File: src/rtl/controlador_contador_vaivem.sv
// Command-driven bidirectional counter: bounds, mode and tick prescaler are
// loaded once, then the count is started, stopped and cleared on command.
module controlador_contador_vaivem #(
  parameter int WIDTH = 4,
  parameter int DIV_W = 8
) (
  input  logic             clock,
  input  logic             reset,
  input  logic             cmd_valid,
  output logic             cmd_ready,
  input  logic [1:0]       cmd_op,
  input  logic [WIDTH-1:0] cmd_lo,
  input  logic [WIDTH-1:0] cmd_hi,
  input  logic [1:0]       cmd_mode,
  input  logic [DIV_W-1:0] cmd_div,
  output logic [WIDTH-1:0] count,
  output logic             dir,
  output logic             running,
  output logic             tick,
  output logic             bound_hit,
  output logic             done,
  output logic             err
);

  typedef enum logic [1:0] {IDLE, CFG, RUN, DONE} state_e;
  typedef enum logic [1:0] {MODE_UP, MODE_DOWN, MODE_BOUNCE, MODE_ONESHOT} mode_e;
  typedef enum logic [1:0] {OP_START, OP_STOP, OP_LOAD, OP_CLEAR} op_e;

  localparam logic [WIDTH-1:0] ONE_W = WIDTH'(1);
  localparam logic [DIV_W-1:0] ONE_D = DIV_W'(1);

  state_e           state_q;
  mode_e            mode_q;
  logic [WIDTH-1:0] lo_q, hi_q, count_q;
  logic [DIV_W-1:0] div_q, presc_q;
  logic             dir_q, tick_q, bound_q, done_q, err_q;

  logic [WIDTH-1:0] upNext, downNext, startCount_d, stepCount_d;
  logic             startDir_d, stepDir_d, stepBound_d, stepDone_d;
  logic             accept;
  op_e              op;

  assign upNext   = count_q + ONE_W;
  assign downNext = count_q - ONE_W;
  assign accept   = cmd_valid && cmd_ready;
  assign op       = op_e'(cmd_op);

  assign startCount_d = (mode_q == MODE_DOWN) ? hi_q : lo_q;
  assign startDir_d   = (mode_q == MODE_DOWN);

  // Next count for one tick; bound checks come first so nothing over/underflows.
  always_comb begin
    stepCount_d = count_q;
    stepDir_d   = dir_q;
    stepBound_d = 1'b0;
    stepDone_d  = 1'b0;
    case (mode_q)
      MODE_UP: begin
        if (count_q == hi_q) begin
          stepCount_d = lo_q;
          stepBound_d = 1'b1;
        end else begin
          stepCount_d = upNext;
        end
      end
      MODE_DOWN: begin
        if (count_q == lo_q) begin
          stepCount_d = hi_q;
          stepBound_d = 1'b1;
        end else begin
          stepCount_d = downNext;
        end
      end
      MODE_BOUNCE: begin
        if (lo_q == hi_q) begin
          stepBound_d = 1'b1;
        end else if (!dir_q) begin
          if (count_q == hi_q) begin
            stepCount_d = downNext;
            stepDir_d   = 1'b1;
            stepBound_d = 1'b1;
          end else begin
            stepCount_d = upNext;
            if (upNext == hi_q) begin
              stepDir_d   = 1'b1;
              stepBound_d = 1'b1;
            end
          end
        end else begin
          if (count_q == lo_q) begin
            stepCount_d = upNext;
            stepDir_d   = 1'b0;
            stepBound_d = 1'b1;
          end else begin
            stepCount_d = downNext;
            if (downNext == lo_q) begin
              stepDir_d   = 1'b0;
              stepBound_d = 1'b1;
            end
          end
        end
      end
      default: begin
        if (count_q == hi_q) begin
          stepDone_d = 1'b1;
        end else begin
          stepCount_d = upNext;
          stepDone_d  = (upNext == hi_q);
        end
      end
    endcase
  end

  // Control FSM; in RUN, STOP and CLEAR take precedence over a pending tick.
  always_ff @(posedge clock or posedge reset) begin
    if (reset) begin
      state_q <= IDLE;
      mode_q  <= MODE_BOUNCE;
      lo_q    <= '0;
      hi_q    <= '1;
      div_q   <= '0;
      presc_q <= '0;
      count_q <= '0;
      dir_q   <= 1'b0;
      tick_q  <= 1'b0;
      bound_q <= 1'b0;
      done_q  <= 1'b0;
      err_q   <= 1'b0;
    end else begin
      tick_q  <= 1'b0;
      bound_q <= 1'b0;
      done_q  <= 1'b0;
      err_q   <= 1'b0;
      case (state_q)
        IDLE, DONE: begin
          if (accept) begin
            case (op)
              OP_START: begin
                if (state_q == DONE) begin
                  count_q <= startCount_d;
                  dir_q   <= startDir_d;
                end
                presc_q <= '0;
                state_q <= RUN;
              end
              OP_LOAD: begin
                if (cmd_lo > cmd_hi) begin
                  err_q <= 1'b1;
                end else begin
                  lo_q    <= cmd_lo;
                  hi_q    <= cmd_hi;
                  mode_q  <= mode_e'(cmd_mode);
                  div_q   <= cmd_div;
                  state_q <= CFG;
                end
              end
              OP_CLEAR: begin
                count_q <= startCount_d;
                dir_q   <= startDir_d;
                state_q <= IDLE;
              end
              default: ;
            endcase
          end
        end
        CFG: begin
          count_q <= startCount_d;
          dir_q   <= startDir_d;
          state_q <= IDLE;
        end
        RUN: begin
          if (accept && op == OP_STOP) begin
            state_q <= IDLE;
          end else if (accept && op == OP_CLEAR) begin
            count_q <= startCount_d;
            dir_q   <= startDir_d;
            state_q <= IDLE;
          end else begin
            if (accept && op == OP_LOAD) begin
              err_q <= 1'b1;
            end
            if (presc_q == div_q) begin
              presc_q <= '0;
              tick_q  <= 1'b1;
              count_q <= stepCount_d;
              dir_q   <= stepDir_d;
              bound_q <= stepBound_d;
              done_q  <= stepDone_d;
              if (stepDone_d) begin
                state_q <= DONE;
              end
            end else begin
              presc_q <= presc_q + ONE_D;
            end
          end
        end
        default: state_q <= IDLE;
      endcase
    end
  end

  assign cmd_ready = (state_q != CFG);
  assign running   = (state_q == RUN);
  assign count     = count_q;
  assign dir       = dir_q;
  assign tick      = tick_q;
  assign bound_hit = bound_q;
  assign done      = done_q;
  assign err       = err_q;

endmodule
File: config.mk
export PLATFORM = asap7
export DESIGN_NAME = controlador_contador_vaivem
export DESIGN_NICKNAME = d
export VERILOG_FILES = /design/src/rtl/controlador_contador_vaivem.sv
export SDC_FILE = /design/constraint.sdc
export NUM_CORES = 1
export LEC_CHECK = 0
export BUFFER_PORTS_ARGS = -buffer_cell BUFx2_ASAP7_75t_R
export CAP_MARGIN = 20
export CELL_PAD_IN_SITES_DETAIL_PLACEMENT = 2
export CELL_PAD_IN_SITES_GLOBAL_PLACEMENT = 2
export CORE_UTILIZATION = 36
export CORNER = TC
export CTS_BUF_LIST = BUFx16f_ASAP7_75t_R
export CTS_CLUSTER_SIZE = 25
export DETAILED_ROUTE_END_ITERATION = 10
export PLACE_DENSITY = 0.86
export SYNTH_ARGS = -nofsm -noshare
export SYNTH_HDL_FRONTEND = slang
export SYNTH_SLANG_ARGS = --single-unit
File: constraint.sdc
# times in ps, capacitances in fF
create_clock -name clock -period 310 [get_ports clock]
set_input_delay 62 -clock clock [delete_from_list [all_inputs] [get_ports clock]]
set_output_delay 62 -clock clock [all_outputs]
set_load 1 [all_outputs]
==> results.py, run 1 <==
metrics = {
    "status": {
        "status": "finished, violations left",
        "violations": "setup timing",
    },
    "power": {
        "switching_power_mw": 0.486,
        "vdd_ir_drop_max_v": 0.00635,
        "leakagePower_nw": 40.4,
        "pwr-share-comb_pct": 65.7,
        "p_seq_share_pct": 20.5,
        "clkPwrFrac_pct": 13.8,
        "power_density_nw_per_um2": 22700,
        "p_int_mw": 0.743,
        "swShare_pct": 39.6,
    },
    "min_path": {
        "hold_path.class": "in -> async",
    },
    "placement": {
        "dp_cells": 497,
        "gp_congestion": 0.583,
        "dpl.hpwl_microns": 915,
        "io_buffers": 33,
    },
    "cells_and_area": {
        "n_antenna_cell": 0,
        "area_growth_pct": 25.5,
        "final_util_pct": 46.0,
        "instances_no_fill": 516,
        "nets": 459,
        "drive_above_1_share_pct": 42.2,
    },
    "timing": {
        "rsz0062_at_grt": "yes",
        "finalSetupViolations": 1,
        "final.setup.worst_slack_ps": -3.05,
        "maxSlewViolCount": 0,
        "period_needed_ps": 313,
        "fmax_ghz": 3.19,
        "worst_pin_slew_ps": 121,
        "finalCritPeriodShare_pct": 101,
        "relSlewSlack_pct": 62.3,
        "finClkSkew_ps": 3.11,
        "finalHoldViolCount": 0,
    },
    "drt": {
        "ant_nets": 0,
        "vias_per_cell": 6.93,
        "wire_per_inst_microns": 2.33,
        "dr.pass1.iters": 4,
        "drc": 0,
        "dr_total_vias": 3576,
        "wirelength_mm": 1.20,
        "drt_iter0_drc": 85,
    },
    "setup_path": {
        "rrSetupSlack_ps": -3,
        "reg2regPathDepth": 7,
        "crit_type": "reg -> reg",
        "end_kind": "flip-flop",
        "timing.rr.start": "count[3]",
        "start_kind": "flip-flop",
        "cp.required_ps": 346,
        "cp_max_fo": 4,
        "cp.arrival_ps": 349,
        "regToRegEndpoint": "count[3]",
    },
    "job": {
        "maxCapViolCount": 0,
    },
    "logic_synthesis": {
        "yosysWarnings": 1,
        "yosysSeqAreaShare_pct": 32.5,
        "synth.largest_area_cell": "DFFASRHQNx1",
        "yosysUniqueCellTypes": 40,
        "synth.avg_cell_area_sq_um": 0.131,
        "synth_seq_cells": 37,
        "synth_area_sq_um": 43.2,
        "netlist_instances": 331,
        "synth_top_area_share_pct": 32.5,
        "synth.top_cells.by_area": "DFFASRHQNx1, XNOR2x2, OR3x1",
    },
    "clocking": {
        "cts.sinks": 37,
        "clk_pin_slew_ps": 10,
        "cts_tree": "built",
        "clock_latency_ps": 41,
        "cts_root_buffer": "BUFx16f",
        "clock_path_buffers": 2,
        "h-tree-depth": 2,
        "cts_made_buffers": 5,
    },
    "grt": {
        "track_usage_pct": 8.58,
        "grt_pass1_wl_mm": 1.80,
        "grt_max_degree": 20,
        "grt_pass1_vias": 3428,
        "overflow": 0,
    },
    "floorplanning": {
        "core_sq_um": 118,
        "fp.dieArea_sq_um": 168,
        "rows": 40,
        "start_util_pct": 36.7,
        "die_h_microns": 13.0,
        "die_x_microns": 13.0,
        "io_pins": 34,
    },
}
## power groups by stage
| stage | clock, mW | combinational [mW] | sequential [mW] |
|---|---|---|---|
| 4_1_cts | 0.171 | 0.765 | 0.254 |
| 6_report | 0.170 | 0.808 | 0.252 |
| 5_1_grt | 0.175 | 0.836 | 0.257 |
| 2_1_floorplan | 0 | 0.597 | 0.258 |
| 3_3_place_gp | 0 | 0.740 | 0.254 |
| 3_5_place_dp | 0 | 0.754 | 0.256 |
## layer usage
layer	up-vias	wire (microns)	GRT usage, %
M7	-	0	0
M6	0	0	0
M5	0	21	2.15
M4	24	76	2.03
M3	159	641	18.5
M2	2064	460	18.9
M1	1329	-	-
## per-stage QoR
stage                     power [mW]  area, sq um  TNS (ps)  setup WS (ps)  hold slack (ps)
after floorplan                0.855         44.8         0           5.30             71.5
after global placement         0.994         51.2         0           3.56             67.3
after detailed placement        1.01         51.2     -2.34          -1.47             70.1
after CTS                       1.19         53.1         0          0.126             50.3
after global routing            1.27         54.2     -24.8          -9.70             51.7
final                           1.23         54.2     -3.05          -3.05             50.1
## cells in the mapped netlist, drive strengths merged
| cell | n |
|---|---|
| AND2 | 11 |
| AND3 | 13 |
| AND4 | 10 |
| AND5 | 2 |
| AO21 | 19 |
| AO211 | 2 |
| AO22 | 3 |
| AO221 | 2 |
| AO32 | 5 |
| AOI21 | 2 |
| AOI211 | 4 |
| AOI22 | 3 |
| AOI221 | 1 |
| BUF | 18 |
| DFFASRHQN | 37 |
| INV | 43 |
| MAJ | 1 |
| NAND2 | 11 |
| NAND3 | 1 |
| NOR2 | 13 |
| OA21 | 27 |
| OA211 | 11 |
| OA22 | 1 |
| OA33 | 1 |
| OAI21 | 7 |
| OAI22 | 1 |
| OR2 | 8 |
| OR3 | 32 |
| OR4 | 6 |
| OR5 | 3 |
| TIEHI | 1 |
| XNOR2 | 19 |
| XOR2 | 13 |
## what timing repair did
| action | 4_1_cts | 5_1_grt |
|---|---|---|
| resized for setup | 0 | 4 |
| pin swaps | 1 | 9 |
| hold buffers | 0 | 0 |
| hold endpoints to repair | 0 | 0 |
| setup buffers | 2 | 10 |
| setup endpoints to repair | 5 | 28 |
## cell families (layout without fill, tap and decap cells)
group	Yosys count	count (layout)	synth area share (%)
buffers and inverters	61	130	7.93
adders and majority gates	1	1	0.304
DFF	37	37	32.5
and+or+nand+nor	110	110	23.5
xor gates and xnor gates	32	32	11.9
AOI/OAI and AO/OA	89	89	23.8
other	1	37	0.101
## worst max-delay path, stage by stage, from the launching register on
cell and delay (ps):
DFFASRHQNx1 75, XOR2x2 45, OR4x1 28, BUFx3 28, AOI211x1 23, OA21x2 30
OR5x1 44, AO32x1 34
## state kept, by name, summed over array words and instances, names as in the netlist, 2 cells and up
register,count
hi_q,4
div_q,8
mode_q,2
count,4
lo_q,4
presc_q,8
state_q,2
## cells in the final DEF, fill, tap and decap left out, types with 11 or more instances in the layout
cell type	Yosys	final
XNOR2x2	19	19
OA21x2	27	27
TIEHIx1	1	37
XOR2x2	12	12
OA211x2	11	11
NOR2x1	13	13
DFFASRHQNx1	37	37
NAND2x1	11	11
BUFx2	12	33
OR3x1	32	32
AO21x1	18	18
BUFx3	3	43
INVx1	43	43
AND3x1	12	12
## worst max path at each step
stage / startpoint / end / slack [ps] / depth (start not counted)
after floorplan: state_q[1] / mode_q[1] / 5 / 6
after detailed placement: presc_q[1] / count[2] / -1 / 6
after global placement: presc_q[1] / presc_q[1] / 4 / 6
after global routing: count[3] / count[3] / -10 / 7
after CTS: count[0] / count[2] / 0.1 / 7
final: count[3] / count[3] / -3 / 7
## final cells by class
type | instances | area, sq um
clock buffers | 5 | 1.60
clock inverters | 2 | 0.102
fillers | 767 | 63.6
inverters | 43 | 1.90
multi-input cells | 232 | 25.9
flip-flops and latches | 37 | 14.0
well taps | 80 | 2.33
tie cells | 37 | 1.62
repair buffers | 80 | 6.75
Note: power is estimated with default switching activity, not from simulation.
==> run 2, diff against run 1 <==
- CORE_UTILIZATION: 36 -> 43
- PLACE_DENSITY: 0.86 -> 0.95
- clock period: 310 -> 380 ps (I/O delays scaled with it)
==> run 2 against run 1 <==
Net effect: the run now ends clean; register-to-register slack better by 47 ps; critical path depth decreased by 1; die area shrank 14%; cell area shrank 6.7%; worst setup slack better by 47 ps; wire length is 4.9% lower; non-clock buffer count shrank 35; count of clock-buffer cells in the layout did not move; first-iteration DRC count is 11% higher; sequential power decreased by 10%; total power decreased by 25%; largest cell class unchanged.
==> results.py, run 2 (same netlist as run 1, synthesis figures left out) <==
metrics = {
    "grt": {
        "m3_usage_pct": 22.9,
        "busiest_layer": "M3",
        "use_m2_pct": 20.1,
        "grt_pass1_wl_mm": 1.81,
        "track_usage_pct": 9.70,
        "use_m4_pct": 1.85,
        "grt_pass1_vias": 3338,
        "overflow": 0,
        "grt_max_degree": 22,
    },
    "timing": {
        "maxSlewViolCount": 0,
        "finClkSkew_ps": 3.04,
        "rsz0062_at_grt": "no",
        "relSlewSlack_pct": 48.3,
        "worst_pin_slew_ps": 166,
        "period_needed_ps": 336,
        "setup_tns_ps": 0,
        "finalHoldViolCount": 0,
        "finalCritPeriodShare_pct": 88.3,
        "finalSetupViolations": 0,
        "fmax_ghz": 2.98,
        "final.setup.worst_slack_ps": 44.4,
    },
    "clocking": {
        "hold_buffers": 0,
        "clock_latency_ps": 41,
        "h-tree-depth": 2,
        "clock_path_buffers": 2,
        "cts_made_buffers": 5,
        "cts.repair.resized": 0,
        "cts_root_buffer": "BUFx16f",
        "clk_pin_slew_ps": 10,
        "cts_tree": "built",
        "cts.sinks": 37,
        "postCtsSetupRepairBufs": 0,
    },
    "placement": {
        "dpl.hpwl_microns": 890,
        "io_buffers": 33,
        "post_dp_cell_area_sq_um": 48.8,
        "pre_cts_ws_ps": 48.2,
        "dp_cells": 466,
        "gp_congestion": 0.585,
    },
    "cells_and_area": {
        "area_growth_pct": 17.1,
        "drive_above_1_share_pct": 36.8,
        "n_antenna_cell": 0,
        "final_area_sq_um": 50.6,
        "most-common-layout-cells": "INVx1, DFFASRHQNx1, TIEHIx1",
        "instances_no_fill": 474,
        "layout_commonest_cell": "INVx1",
        "top_regs": "div_q (8), presc_q (8)",
        "nets": 424,
    },
    "drt": {
        "vias_per_cell": 7.01,
        "drc": 0,
        "wl_m4_microns": 67,
        "dr.pass1.iters": 4,
        "dr_total_vias": 3324,
        "wire_per_inst_microns": 2.41,
        "m2Wirelength_microns": 411,
        "ant_nets": 0,
        "dr_wl_m3_microns": 645,
        "wirelength_mm": 1.14,
        "drt_iter0_drc": 94,
    },
    "floorplanning": {
        "start_util_pct": 44.5,
        "fp.dieArea_sq_um": 145,
        "die_x_microns": 12.0,
        "rows": 36,
        "die_h_microns": 12.0,
        "io_pins": 34,
        "core_sq_um": 97.1,
    },
    "job": {
        "maxCapViolCount": 0,
    },
    "setup_path": {
        "crit_type": "reg -> reg",
        "cp.arrival_ps": 369,
        "cp.required_ps": 414,
        "end_kind": "flip-flop",
        "start_kind": "flip-flop",
        "cp_max_fo": 7,
    },
    "power": {
        "power_density_nw_per_um2": 18200,
        "vdd_ir_drop_max_v": 0.00460,
        "leakagePower_nw": 35.4,
    },
    "min_path": {
        "hold_path.class": "reg -> reg",
    },
    "status": {
        "status": "complete, no violations",
    },
}
==> run 2: per-layer routing <==
metal / part of all wire (%) / up-vias
M4: 5.9 / 21
M3: 57 / 133
M7: 0 / -
M2: 36 / 1911
M5: 1.6 / 0
M6: 0 / 0
M1: - / 1259
==> run 2: worst paths after layout <==
| path | cells past startpoint | endpoint | slack (ps) | startpoint |
|---|---|---|---|---|
| hold / removal | 1 | count[0] | 73 | count[0] |
| hold reg to reg | 1 | count[0] | 73 | count[0] |
| max in group asynchronous | 3 | div_q[0] | 212 | reset |
| setup / recovery | 6 | count[3] | 44 | count[1] |
| min in group asynchronous | 2 | div_q[7] | 75 | reset |
| setup reg to reg | 6 | count[3] | 44 | count[1] |
==> run 2: stage by stage <==
step / utilization [%] / hold WS, ps / power, mW
after CTS: 52.1 / 71.5 / 0.921
after floorplan: - / 71.5 / 0.697
after detailed placement: 50.2 / 70.5 / 0.774
after global routing: 52.1 / 73.4 / 0.952
final: 52.1 / 72.9 / 0.922
after global placement: 50.2 / 68.6 / 0.757
==> run 2: cell type report <==
class	instances	area (sq um)
well taps	72	2.10
tie cells	37	1.62
flip-flops and latches	37	14.0
inverters	43	1.88
multi-input cells	232	25.7
clock buffers	5	1.60
clock inverters	3	0.204
fillers	671	46.5
repair buffers	45	3.46
==> run 2: critical path, stage by stage, from the launching register on <==
cell	delay (ps)
DFFASRHQNx1	82
XOR2x1	36
OR4x1	66
AO21x2	41
AND3x1	19
OR5x1	47
AO32x1	36
==> run 2: report_power, final <==
part	internal (mW)	switching (mW)	total [mW]
Sequential	0.166	0.0597	0.226
Clock	0.0934	0.0503	0.144
Combinational	0.293	0.260	0.553
Total	0.552	0.370	0.922
